[src/rtl/axis_sched_in_arb.sv]
// -----------------------------------------------------------------------------
// axis_sched_in_arb
//
// N:1 AXI-Stream funnel in front of the scheduler input queue. A slave that
// wins arbitration keeps the grant until its tlast beat has been accepted,
// so packets are never interleaved. The winner is picked round-robin
// (starting at the slave after the last one served). Beats go through a
// 2-entry skid buffer so every master-side output comes straight from a flop,
// and each beat carries the index of the slave it came from on m_src.
//
// Build option:
//   AXIS_SCHED_IN_ARB_PRIO_EN  defined   -> fixed priority, lowest valid index
//                                           wins; no round-robin pointer.
//                              undefined -> round-robin (default).
//
// Parameters:
//   NSLAVES    number of slave inputs (1..16)
//   DATA_WIDTH tdata width
//   ID_WIDTH   tid width (>= 1)
//   SRC_WIDTH  derived width of m_src, max(1, $clog2(NSLAVES))
//
// Ports:
//   clk, rstn         clock, asynchronous active-low reset
//   s_valid/s_ready   per-slave handshake, one bit per slave
//   s_data, s_id      packed slave buses, slave k at [k*W +: W]
//   s_last            per-slave tlast
//   m_valid/m_ready   master handshake
//   m_data/m_id/m_last master beat
//   m_src             slave index that produced the current master beat
// -----------------------------------------------------------------------------
module axis_sched_in_arb #(
  parameter  int NSLAVES    = 2,
  parameter  int DATA_WIDTH = 64,
  parameter  int ID_WIDTH   = 8,
  localparam int SRC_WIDTH  = (NSLAVES > 1) ? $clog2(NSLAVES) : 1
) (
  input  logic                          clk,
  input  logic                          rstn,
  input  logic [NSLAVES-1:0]            s_valid,
  output logic [NSLAVES-1:0]            s_ready,
  input  logic [NSLAVES*DATA_WIDTH-1:0] s_data,
  input  logic [NSLAVES*ID_WIDTH-1:0]   s_id,
  input  logic [NSLAVES-1:0]            s_last,
  output logic                          m_valid,
  input  logic                          m_ready,
  output logic [DATA_WIDTH-1:0]         m_data,
  output logic [ID_WIDTH-1:0]           m_id,
  output logic                          m_last,
  output logic [SRC_WIDTH-1:0]          m_src
);

  typedef enum logic {
    ST_IDLE   = 1'b0,
    ST_LOCKED = 1'b1
  } state_t;

  typedef struct packed {
    logic [DATA_WIDTH-1:0] data;
    logic [ID_WIDTH-1:0]   id;
    logic                  last;
    logic [SRC_WIDTH-1:0]  src;
  } beat_t;

  state_t               r_state;
  state_t               w_state_nxt;
  logic [SRC_WIDTH-1:0] r_grant;
  logic [SRC_WIDTH-1:0] w_grant_nxt;
  logic [SRC_WIDTH-1:0] w_pick;
  logic                 w_found;
  logic                 w_sel_valid;
  beat_t                w_in;
  logic                 w_push;
  logic                 w_pop;
  logic                 w_full;
  beat_t                r_buf0;     // head entry, drives m_*
  beat_t                r_buf1;     // second entry, only used under stall
  logic [1:0]           r_count;

`ifndef AXIS_SCHED_IN_ARB_PRIO_EN
  logic [SRC_WIDTH-1:0] r_rr_ptr;
  logic [SRC_WIDTH-1:0] w_rr_nxt;
`endif

  // ---------------------------------------------------------------------------
  // Arbiter. Round-robin is done as two constant-index scans: first the
  // slaves at or above the pointer, then (if nobody was found) from slave 0,
  // which gives the wrap-around without any modulo arithmetic.
  // ---------------------------------------------------------------------------
  // NOTE: every signal written in an always_comb gets a default on the first
  // lines of the block; a path that leaves it unassigned would infer a latch.
  always_comb begin
    w_pick  = '0;
    w_found = 1'b0;
`ifndef AXIS_SCHED_IN_ARB_PRIO_EN
    for (int i = 0; i < NSLAVES; i++) begin
      if (!w_found && s_valid[i] && (SRC_WIDTH'(i) >= r_rr_ptr)) begin
        w_pick  = SRC_WIDTH'(i);
        w_found = 1'b1;
      end
    end
`endif
    for (int i = 0; i < NSLAVES; i++) begin
      if (!w_found && s_valid[i]) begin
        w_pick  = SRC_WIDTH'(i);
        w_found = 1'b1;
      end
    end
  end

  // Granted-slave mux; the source index rides along with the beat.
  always_comb begin
    w_in        = '0;
    w_sel_valid = 1'b0;
    for (int i = 0; i < NSLAVES; i++) begin
      if (r_grant == SRC_WIDTH'(i)) begin
        w_sel_valid = s_valid[i];
        w_in.data   = s_data[i*DATA_WIDTH +: DATA_WIDTH];
        w_in.id     = s_id[i*ID_WIDTH +: ID_WIDTH];
        w_in.last   = s_last[i];
      end
    end
    w_in.src = r_grant;
  end

  assign w_full = (r_count == 2'd2);
  assign w_push = (r_state == ST_LOCKED) && w_sel_valid && !w_full;
  assign w_pop  = m_valid && m_ready;

  // Only the locked slave sees ready, and only while the buffer has room.
  always_comb begin
    s_ready = '0;
    if ((r_state == ST_LOCKED) && !w_full) begin
      for (int i = 0; i < NSLAVES; i++) begin
        if (r_grant == SRC_WIDTH'(i)) s_ready[i] = 1'b1;
      end
    end
  end

  // ---------------------------------------------------------------------------
  // Packet lock FSM
  // ---------------------------------------------------------------------------
  always_comb begin
    w_state_nxt = r_state;
    w_grant_nxt = r_grant;
`ifndef AXIS_SCHED_IN_ARB_PRIO_EN
    w_rr_nxt    = r_rr_ptr;
`endif
    case (r_state)
      ST_IDLE: begin
        if (|s_valid) begin
          w_state_nxt = ST_LOCKED;
          w_grant_nxt = w_pick;
        end
      end
      ST_LOCKED: begin
        if (w_push && w_in.last) begin
          w_state_nxt = ST_IDLE;
`ifndef AXIS_SCHED_IN_ARB_PRIO_EN
          w_rr_nxt    = (r_grant == SRC_WIDTH'(NSLAVES - 1)) ? '0 : r_grant + 1'b1;
`endif
        end
      end
      default: w_state_nxt = ST_IDLE;
    endcase
  end

  // NOTE: state is updated with non-blocking assignments so every flop
  // samples the pre-edge values, independent of statement order.
  always_ff @(posedge clk or negedge rstn) begin
    if (!rstn) begin
      r_state  <= ST_IDLE;
      r_grant  <= '0;
`ifndef AXIS_SCHED_IN_ARB_PRIO_EN
      r_rr_ptr <= '0;
`endif
    end else begin
      r_state  <= w_state_nxt;
      r_grant  <= w_grant_nxt;
`ifndef AXIS_SCHED_IN_ARB_PRIO_EN
      r_rr_ptr <= w_rr_nxt;
`endif
    end
  end

  // ---------------------------------------------------------------------------
  // 2-entry skid buffer, head always in r_buf0. Push+pop with one entry held
  // replaces the head in place; push+pop while full cannot happen because
  // s_ready is low then.
  // ---------------------------------------------------------------------------
  // NOTE: the storage entries are reset as well because they drive m_* directly
  // and those outputs must read zero out of reset.
  always_ff @(posedge clk or negedge rstn) begin
    if (!rstn) begin
      r_buf0  <= '0;
      r_buf1  <= '0;
      r_count <= 2'd0;
    end else begin
      case ({w_push, w_pop})
        2'b10: begin
          if (r_count == 2'd0) r_buf0 <= w_in;
          else                 r_buf1 <= w_in;
          r_count <= r_count + 2'd1;
        end
        2'b01: begin
          r_buf0  <= r_buf1;
          r_count <= r_count - 2'd1;
        end
        2'b11: r_buf0 <= w_in;
        default: ;
      endcase
    end
  end

  assign m_valid = (r_count != 2'd0);
  assign m_data  = r_buf0.data;
  assign m_id    = r_buf0.id;
  assign m_last  = r_buf0.last;
  assign m_src   = r_buf0.src;

endmodule

[config.mk]
export PLATFORM = asap7
export DESIGN_NAME = axis_sched_in_arb
export DESIGN_NICKNAME = d
export VERILOG_FILES = /design/src/rtl/axis_sched_in_arb.sv
export SDC_FILE = /design/constraint.sdc
export NUM_CORES = 1
export LEC_CHECK = 0
export BUFFER_PORTS_ARGS = -buffer_cell BUFx3_ASAP7_75t_R
export CAP_MARGIN = 20
export CORE_MARGIN = 2.5
export CORE_UTILIZATION = 50
export CORNER = BC
export DETAILED_ROUTE_END_ITERATION = 8
export GPL_TIMING_DRIVEN = 0
export PLACE_DENSITY = 0.77
export SKIP_CTS_REPAIR_TIMING = 1
export SLEW_MARGIN = 5
export SYNTH_ARGS = -nofsm -noshare
export SYNTH_HDL_FRONTEND = slang
export SYNTH_SLANG_ARGS = --single-unit
[constraint.sdc]
# times in ps, capacitances in fF
create_clock -name clk -period 450 [get_ports clk]
set_clock_uncertainty 5 [all_clocks]
set_input_delay 90 -clock clk [delete_from_list [all_inputs] [get_ports clk]]
set_output_delay 90 -clock clk [all_outputs]
set_load 1 [all_outputs]
Yosys cells after proc, flatten, opt, wreduce, memory -nomap -nowiden
Index checks and enable logic that the tools add are counted.

word-level totals
  flip-flop bits (word level) = 153
  word-level logic and storage cells = 63

cells by class
  equality and inequality tests = 5
  bitwise operators = 2
  order comparisons = 1
  reduce and logical (&&, ||, !) cells = 22
  $add $sub $neg = 3
  muxes and demuxes = 18

operator list
  cell                                                      number
  one-hot mux 74 bit (3 select lines)                       1
  2-to-1 mux 74 bit                                         1
  2-to-1 mux 73 bit                                         1
  2-to-1 mux 1 bit                                          12
  logical AND 1 bit                                         9
  AND reduction 2 bit                                       4
  == test 2 bit (second input constant)                     3
  zero test 1 bit                                           4
  one-hot mux 2 bit (2 select lines)                        1
  nonzero test 2 bit                                        2
  nonzero test 3 bit                                        1
  adder 2 x 1 -> 2 bit (second input constant)              1
  == test 2 x 1 -> 1 bit (second input constant)            1
  zero test 2 bit                                           1
  2-to-1 mux 2 bit                                          1
  inequality test 2 bit (second input constant)             1
  inverter 1 bit                                            2
  one-hot mux 1 bit (2 select lines)                        1
  OR reduction 2 bit                                        1
  subtractor 2 x 1 -> 2 bit (second input constant)         1
  adder 1 bit (second input constant)                       1
  greater-or-equal comparator 1 bit (first input constant)  1

Longest topological paths before layout
Gate-level depths: netlist (run 1).

  depth in word-level cells = 12
  gate-level depth with buffers = 8
  gate-level depth less buffers = 5

Least setup slack after synthesis (run 1)
No wires, ideal clock.

  path kind = input -> register
  from = in s_valid[0]
  to = reg r_buf1[50] (netlist bit)
  stages = 7
  required time = 430.3 ps
  setup slack = 207.8 ps
  arrival = 222.6 ps
  library setup time = 14.7 ps
  cells stage by stage = AND2x2 > AOI21x1 > OR4x1 > BUFx3 > BUFx3 > NAND2x1 > OA21x2

on the way
  cells in the longest elaborated chain, start to end = 5

ends and longest elaborated chain
  element                          RTL line  source
  start: declaration               39        input logic [NSLAVES-1:0] s_valid,
  2-to-1 mux 1 bit                 115       if (r_grant == SRC_WIDTH'(i)) begin
  logical AND 1 bit (2 in series)  126       assign w_push = (r_state == ST_LOCKED) && w_sel_valid && !w_full;
  == test 2 bit                    198       case ({w_push, w_pop})
  AND reduction 2 bit (no line)    -
  end signal: assignment           201       else r_buf1 <= w_in;
  end: declaration                 76        beat_t r_buf1;

Every way passes these cells.
A chain may end at the register's enable or synchronous reset.

Worst setup path after layout (run 1)
  from = reg r_grant
  to = out s_ready[0]

on the way
  cells in the longest elaborated chain, start to end = 2

ends and longest elaborated chain
  element                   RTL line  source
  start: declaration        66        logic [SRC_WIDTH-1:0] r_grant;
  start signal: assignment  178       r_grant <= w_grant_nxt;
  2-to-1 mux 1 bit          134       if (r_grant == SRC_WIDTH'(i)) s_ready[i] = 1'b1;
  2-to-1 mux 2 bit          132       if ((r_state == ST_LOCKED) && !w_full) begin
  end: declaration          40        output logic [NSLAVES-1:0] s_ready,

Every way passes these cells.

==> summary.md, run 1 <==
| Metric | Value |
|---|---|
| Max-slew violations | 0 |
| Post-synth top cells | 153 x DFFASRHQNx1, 150 x INVx1, 79 x NAND2x1, 76 x OA21x2, 75 x AND2x2 |
| Sequential fraction of the synthesis area | 51.7% |
| Max cap viols | 0 |
| Average wire per standard cell | 2.33 um |
| GRT overflow | 0 |
| Pwr/cell area | 21000 mW/mm^2 |
| Synthesis Warnings | 1 |
| DR iter-0 viols | between 200 and 250 |
| Outcome | complete, no violations |
| Post-Syn Instances | 760 |
| Skew-Pair Late Insertion Delay | between 60 and 70 ps |
| First-pass GRT wire length | 4.52 mm |
| DR pass1 iterations | 4 |
| Slew Limit Headroom | ~58% |
| FMAX | 3.48 GHz |
| Critical Path Start Type | register |
| CP Capture Type | primary output |
| Cts bufs inserted | 17 |
| Core Rows | 54 |
| Fin. Hold Viols | 0 |
| Io pins | 228 |
| Unique masters post-synth | 24 |
| GRT Overall Usage | 8.84% |
| WP depth | 4 |
| Main area contributors after synthesis | DFFASRHQNx1 52%, OA222x2 12%, OA21x2 6.9% |
| Max VDD drop | between 5000 and 6000 uV |
| Die H | 20.0 um |
| Hold/Removal Path Class | in2async |
| Routability cong. | between 0.5 and 0.6 |
| Final period util | 63.9% |
| Final WL | around 3 mm |
| Post-synthesis cell area | 112 sq um |
| Initial Util | 51.6% |
| Longest Clk Path Bufs | 2 |
| Top Family by Delay on Critical Path | buffers and inverters |
| Slowest-stage cell, CP | DFFASRHQNx1 |
| # DRC | 0 |
| Synthesis-to-finish area growth | 32.1% |
| Die Wd | 20.0 um |
| Ant. Diodes | 0 |
| RSZ-0062 raised after global routing | false |
| Setup Viol. Count Final | 0 |
| Slowest cell delay on critical path | 53 ps |
| Core area | 217 sq um |
| Clk slew on worst S/H paths | roughly 13 ps |
| Worst-margin pin slew | between 100 and 150 ps |
| I/O Buffers | between 200 and 250 |
| Async SR Flop Fraction | 100% |
| CP Buf/Inv Count | 3 |
| Die ar. | 399 sq um |
| Most numerous cell in the Yosys netlist | DFFASRHQNx1 |
| H-tree Lvls | 4 |
| CTS tree | done |
| Data arrival time of the critical path | 193 ps |
| Vias in the first global route | 8002 |
| Area share of the largest cell type after synthesis | 51.7% |
| Leakage | 77.7 nW |
| Routed vias/inst | approximately 6.8 |
| R2R setup slack | 207 ps |
| Share of cells above drive strength 1 | 47.0% |
| Min cycle time layout | 288 ps |
| Yosys top cell by area | DFFASRHQNx1 |
| Post-route ant nets | 0 |
| DP HPWL | 2.35 mm |
| Top_reg_cell synth | DFFASRHQNx1 |
| Required time of the critical path | 355 ps |
| Crit Path Category | reg2out |
| Vias | roughly 8800 |
| Clk root buf | BUFx4 |
| Fillers | 1191 |
| Critical path peak fanout | 10 |
| CP cell instances | INVx2 > BUFx2 > NOR2x1 > BUFx3 |
| CTS Sinks | 153 |
| Post-layout util | 68.2% |
| Syn avg cell area | between 0.1 and 0.15 sq um |
| Post-Route Setup TNS | 0 ps |
| Largest net degree at the start of global routing | 49 |
| Number of register bits inferred by synthesis | around 150 |
| Layout Nets | 1312 |
| R2r worst-path depth | 6 |
## cell type report
cell class / count / area, sq um / area share (%)
tap: 108 / 3.15 / 2.13
inverter: 151 / 6.62 / 4.47
tie: 153 / 6.69 / 4.52
timing repair buffer: 230 / 20.8 / 14.1
clock inverter: 11 / 1.47 / 0.994
clock buffer: 21 / 3.92 / 2.65
buffer: 56 / 4.46 / 3.01
multi-input combinational: 399 / 43.0 / 29.0
sequential: 153 / 58.0 / 39.1
## through the flow
step	total power [mW]	setup slack (ps)	instance area (sq um)	hold slack, ps	std cells
after global placement	2.64	170	142	42.7	1247
final	3.11	162	148	29.1	1282
after CTS	3.13	162	148	36.4	1282
after global routing	3.22	154	148	31.0	1282
after detailed placement	2.66	170	143	42.9	1250
after floorplan	2.25	208	119	40.9	912
## flip-flops by register name, indices dropped and copies added (netlist names)
register,cells
r_grant,1
m_last,1
m_id,8
r_buf1,74
m_data,64
r_state,1
r_count,2
r_rr_ptr,1
m_src,1
## kinds of logic after synthesis
family	synth area share, %
AO/OA/AOI/OAI	25.2
buffers and inverters	9.88
AND/OR/NAND/NOR	12.9
flip-flops	51.7
XOR/XNOR	0.286
other	0.0390
## final timing paths
| check | startpoint | end |
|---|---|---|
| min | rstn | r_buf1[54]$_DFFE_PN0P_ |
| min reg2reg | r_buf1[19]$_DFFE_PN0P_ | r_buf1[19]$_DFFE_PN0P_ |
| min in group clk | s_valid[1] | r_grant$_DFFE_PN0P_ |
| max in group asynchronous | rstn | r_buf1[19]$_DFFE_PN0P_ |
| max | r_grant$_DFFE_PN0P_ | s_ready[0] |
| max reg2reg | r_count[1]$_DFFE_PN0P_ | m_data[22]$_DFFE_PN0P_ |
## report_power, final
part           switching [mW]  internal [mW]  total (mW)
logic                   0.730          0.875        1.61
registers               0.129          0.906        1.03
clock network           0.216          0.257       0.473
## cells in the final DEF, fill, tap and decap left out, drive strengths merged
master | netlist | layout
OA222 | 74 | 74
TIEHI | 1 | 153
NAND2 | 80 | 80
AND2 | 75 | 75
OA211 | 1 | 1
AO32 | 1 | 1
OA33 | 1 | 1
OAI22 | 1 | 1
NOR2 | 4 | 4
BUF | 56 | 307
OA21 | 76 | 76
AO21 | 75 | 75
AOI21 | 4 | 4
OR4 | 2 | 2
DFFASRHQN | 153 | 153
INV | 151 | 160
OR2 | 2 | 2
OR3 | 1 | 1
XNOR2 | 2 | 2
CKINVDC | 0 | 2
## layer usage
layer  vias up  wire, um  global-route usage, %  part of all wire [%]
M7           -         0                      0                     0
M6           0         0                      0                     0
M5           0       199                   3.86                   6.6
M4         143       453                   4.59                    15
M3         736      1300                   15.5                    43
M2        4700      1040                   19.8                    35
M1        3199         -                      -                     -
Note: power is estimated with default switching activity, not from simulation.
==> inputs of run 2 (changes only) <==
clock period = 270 ps   (was 450 ps; I/O delays follow)
==> run 2 against run 1 <==
Design area is 0.15% higher. Register-to-register slack got worse by 180 ps. First-iteration DRC count up 2.5%. Global-route usage unchanged. Core utilization is 0.10 points higher. Combinational power grew 66%. Via count up 0.19%. Sequential power increased by 67%. Worst hold slack got worse by 24 ps. Critical path type unchanged. Critical endpoint unchanged. Largest cell class unchanged. Largest power group unchanged.
==> summary.md, run 2 (synthesis results as in run 1) <==
| Metric | Value |
|---|---|
| Routed vias/inst | 6.84 |
| Crit Path Category | reg2out |
| Cts bufs inserted | 17 |
| Layout Nets | 1315 |
| Ant. Diodes | 0 |
| Setup WS pre-CTS | 25.9 ps |
| Die H | 20.0 um |
| Initial Util | between 50% and 60% |
| DRT M2 WL | about 1.0 mm |
| GRT overflow | 0 |
| R2r worst-path depth | 6 |
| CTS Sinks | 153 |
| Synthesis-to-finish area growth | 32.3% |
| FMAX | 3.97 GHz |
| Data arrival time of the critical path | around 190 ps |
| Leakage | between 70 and 80 nW |
| Register Area | 58.0 sq um |
| Final WL | 2.99 mm |
| Fin. Hold Viols | 0 |
| Setup Viol. Count Final | 0 |
| RSZ-0062 raised after global routing | false |
| Largest net degree at the start of global routing | between 40 and 50 |
| GRT Overall Usage | 8.84% |
| Most common cell after layout, fill and taps aside | BUFx3 |
| Core Rows | 54 |
| Largest reg by FF count | r_buf1 |
| Core area | 217 sq um |
| Most frequent cells in the layout | 243 x BUFx3, 153 x DFFASRHQNx1, 153 x TIEHIx1 |
| Io pins | 228 |
| Min cycle time layout | 252 ps |
| Required time of the critical path | 211 ps |
| Vias | 8795 |
| Longest Clk Path Bufs | 2 |
| DR pass1 iterations | 6 |
| R2r startpoint | r_grant$_DFFE_PN0P_ |
| Worst-margin pin slew | 135 ps |
| Setup ws final | 18.1 ps |
| Max reg flops | 74 |
| CP startpoint | r_grant$_DFFE_PN0P_ |
| Vias in the first global route | 8002 |
| Skew-Pair Late Insertion Delay | 64 ps |
| Hold/Removal Path Class | in2async |
| Max cap viols | 0 |
| DR iter-0 viols | about 240 |
| Pwr/cell area | 35000 mW/mm^2 |
| DP HPWL | around 2.4 mm |
| Routability cong. | around 0.54 |
| DR WL M4 | ~460 um |
| CP Capture Type | primary output |
| Critical path peak fanout | 10 |
| Multi-input gate area | 43.0 sq um |
| Die ar. | 399 sq um |
| H-tree Lvls | 4 |
| Die Wd | 20.0 um |
| I/O Buffers | 227 |
| Clk root buf | BUFx4 |
| Outcome | complete, no violations |
| Final period util | 93.3% |
| Max-slew violations | 0 |
| DR WL M3 | between 1 and 1.5 mm |
| CTS tree | done |
| Share of cells above drive strength 1 | a little under half |
| First-pass GRT wire length | 4.52 mm |
| Max VDD drop | 9830 uV |
| Post-route ant nets | 0 |
| Clk slew on worst S/H paths | around 14 ps |
| Critical Path Start Type | register |
| # DRC | 0 |
| Post-Route Setup TNS | 0 ps |
| Average wire per standard cell | between 2 and 2.5 um |
| Fillers | roughly 1200 |
| Slew Limit Headroom | 57.9% |
run 2: cell types whose count changed in the layout (fill, tap and decap cells not counted):
| cell | before | now |
|---|---|---|
| BUFx2 | 40 | 43 |
run 2: final cells by class:
class	count	area share, %
multi-input cells	399	29.0
repair buffers	233	14.2
tie cells	153	4.51
plain buffers	56	3.01
inverters	151	4.46
clock inverters	11	0.992
well taps	108	2.12
flip-flops and latches	153	39.1
clock buffers	21	2.64
run 2: power by group:
part | internal (mW) | switching (mW)
clock network | 0.429 | 0.360
logic | 1.46 | 1.22
registers | 1.51 | 0.214
run 2: worst paths after layout:
path | endpoint | slack, ps
min in group clk | r_rr_ptr$_DFFE_PN0P_ | 5
max | s_ready[0] | 18
max reg2reg | m_data[22]$_DFFE_PN0P_ | 25
max in group asynchronous | r_buf1[19]$_DFFE_PN0P_ | 119
min | m_data[43]$_DFFE_PN0P_ | 5
min reg2reg | r_buf1[47]$_DFFE_PN0P_ | 43
run 2: critical path, stage by stage (launching register included):
cell         delay (ps)
DFFASRHQNx1          53
INVx2                18
BUFx2                28
NOR2x1               13
BUFx3                15
run 2: routing by layer:
metal	global-route usage [%]	vias to the layer above	share of wire, %
M7	0	-	0
M6	0	0	0
M5	3.86	0	6.6
M4	4.59	142	15
M3	15.5	724	43
M2	19.8	4724	35
M1	-	3205	-
run 2: stage by stage:
| stage | area (sq um) | utilization [%] | hold WS (ps) | cells | power, mW |
|---|---|---|---|---|---|
| CTS | 148 | 68.2 | 0.368 | 1282 | 5.21 |
| finish | 148 | 68.3 | 4.69 | 1285 | 5.19 |
| floorplan | 119 | - | 32.1 | 912 | 3.75 |
| global placement | 142 | 65.3 | 42.7 | 1247 | 4.40 |
| global route | 148 | 68.3 | 1.74 | 1285 | 5.37 |
| detailed placement | 143 | 65.7 | 42.9 | 1250 | 4.43 |
==> inputs of run 3 (changes only) <==
CORE_UTILIZATION = 35   (was 50)
CTS_CLUSTER_SIZE = 14   (was unset)
PLACE_DENSITY = unset   (was 0.77)
==> run 3 against run 2 <==
Via count down 1.0%. Sequential power about the same. Flip-flop and latch count unchanged. Die area up 31%. Sequential share of layout area up 0.050 points. Clock-buffer cell count down 2. Combinational power about the same. Cell count up 1.7%. Worst hold slack better by 0.55 ps. Core utilization down 21 points. Clock power down 2%. Critical path depth unchanged. Critical endpoint unchanged. Highest routed layer unchanged.
==> summary.md, run 3 (synthesis results as in run 1) <==
| Metric | Value |
|---|---|
| Outcome | complete, no violations |
| Final period util | 94.0% |
| Max VDD drop | 7010 uV |
| DR pass1 iterations | 4 |
| FMAX | about 3.9 GHz |
| Critical Path Start Type | register |
| Die ar. | 524 sq um |
| Slew Limit Headroom | 59.4% |
| DRT M2 WL | 1.24 mm |
| Hold/Removal Path Class | in2reg |
| RSZ-0062 raised after global routing | false |
| Post-Route Setup TNS | 0 ps |
| Clk root buf | BUFx4 |
| H-tree Lvls | 4 |
| Initial Util | 35.9% |
| Max cap viols | 0 |
| DP HPWL | 2.44 mm |
| Share of cells above drive strength 1 | 47.2% |
| Top routing layer in use | M5 |
| Die H | between 20 and 25 um |
| Largest reg by FF count | r_buf1 |
| Crit Path Category | reg2out |
| Setup WS pre-CTS | 20.2 ps |
| Fillers | 1665 |
| Worst-margin pin slew | 130 ps |
| Slowest cell delay on critical path | 53 ps |
| Max reg flops | 74 |
| Cell internal pwr | 3.37 mW |
| Final WL | 3.23 mm |
| DR WL M4 | 417 um |
| Most common cell after layout, fill and taps aside | BUFx3 |
| Min cycle time layout | 254 ps |
| CTS Sinks | 153 |
| Post-layout util | 47.4% |
| GRT Overall Usage | 7.30% |
| Routability cong. | 0.533 |
| Largest net degree at the start of global routing | 70 |
| Core Rows | 65 |
| Most frequent cells in the layout | 242 x BUFx3, 153 x DFFASRHQNx1, 153 x TIEHIx1 |
| DR WL M3 | 1.42 mm |
| Required time of the critical path | 211 ps |
| Clk slew on worst S/H paths | around 14 ps |
| DR iter-0 viols | 235 |
| Vias in the first global route | 7924 |
| Die Wd | 22.9 um |
| Combinational power share | 51.9% |
| Vias | 8706 |
| Clock share of power | 14.9% |
| CP cell instances | INVx2 > BUFx2 > NOR2x1 > BUFx3 |
| Routed vias/inst | 6.66 |
| Setup ws final | around 16 ps |
| Data arrival time of the critical path | 195 ps |
| Skew-Pair Late Insertion Delay | 63 ps |
| Longest Clk Path Bufs | 2 |
| Cts bufs inserted | 17 |
| Critical path peak fanout | 10 |
| Synthesis-to-finish area growth | 32.1% |
| CTS tree | done |
| Flop pwr share | about 33% |
| Ant. Diodes | 0 |
| Leakage | 77.3 nW |
| Psw | around 1.8 mW |
| Setup Viol. Count Final | 0 |
| Slowest-stage cell, CP | DFFASRHQNx1 |
| Core area | between 300 and 400 sq um |
| Layout Nets | between 1000 and 1500 |
| Fin. Hold Viols | 0 |
| Pwr/cell area | 35000 mW/mm^2 |
| Average wire per standard cell | 2.47 um |
| # DRC | 0 |
| First-pass GRT wire length | between 4 and 5 mm |
| Post-route ant nets | 0 |
| Io pins | 228 |
| Switching share of total power | a little over a third |
| CP Capture Type | primary output |
| GRT overflow | 0 |
| Max-slew violations | 0 |
| I/O Buffers | 227 |
==> run 3: layout make-up <==
type	count	area, sq um	area share, %
sequential	153	58.0	39.1
multi-input combinational	399	43.0	29.0
timing repair buffer	234	20.9	14.1
tie	153	6.69	4.52
inverter	151	6.62	4.47
buffer	56	4.46	3.01
tap	130	3.79	2.56
clock buffer	19	3.62	2.44
clock inverter	12	1.11	0.748
==> run 3: final timing paths <==
| check | endpoint | from | cells past startpoint | slack [ps] |
|---|---|---|---|---|
| min | r_rr_ptr$_DFFE_PN0P_ | s_last[1] | 3 | 5 |
| max reg2reg | m_data[18]$_DFFE_PN0P_ | r_grant$_DFFE_PN0P_ | 6 | 26 |
| max | s_ready[0] | r_grant$_DFFE_PN0P_ | 4 | 16 |
| min in group asynchronous | m_data[21]$_DFFE_PN0P_ | rstn | 3 | 12 |
| min reg2reg | r_buf1[60]$_DFFE_PN0P_ | r_buf1[60]$_DFFE_PN0P_ | 2 | 43 |
| max in group asynchronous | r_buf1[66]$_DFFE_PN0P_ | rstn | 4 | 176 |
==> run 3: per-stage QoR <==
| step | total power [mW] | hold WS [ps] | std cells | instance area (sq um) |
|---|---|---|---|---|
| finish | 5.18 | 5.24 | 1307 | 148 |
| global route | 5.39 | 2.49 | 1307 | 148 |
| CTS | 5.22 | -12.9 | 1302 | 148 |
| detailed placement | 4.45 | 42.3 | 1271 | 143 |
| global placement | 4.44 | 42.7 | 1269 | 142 |
| floorplan | 3.75 | 32.1 | 912 | 119 |
==> run 3: layer usage <==
metal | GRT usage, % | vias up
M2 | 15.8 | 4819
M7 | 0 | -
M4 | 4.58 | 126
M6 | 0 | 0
M1 | - | 3206
M3 | 13.2 | 555
M5 | 2.47 | 0
==> run 3: power groups by stage <==
| stage | combinational, mW | sequential [mW] | clock, mW |
|---|---|---|---|
| after floorplan | 2.03 | 1.72 | 0 |
| after global placement | 2.70 | 1.74 | 0 |
| after detailed placement | 2.71 | 1.74 | 0 |
| after CTS | 2.72 | 1.72 | 0.782 |
| after global routing | 2.84 | 1.74 | 0.808 |
| final | 2.69 | 1.72 | 0.771 |
==> run 3: worst max-delay path, delay by kind of cell (launching register included) <==
family,cells,cell delay [ps]
AND/OR/NAND/NOR,1,14
flip-flops,1,53
buffers and inverters,3,62
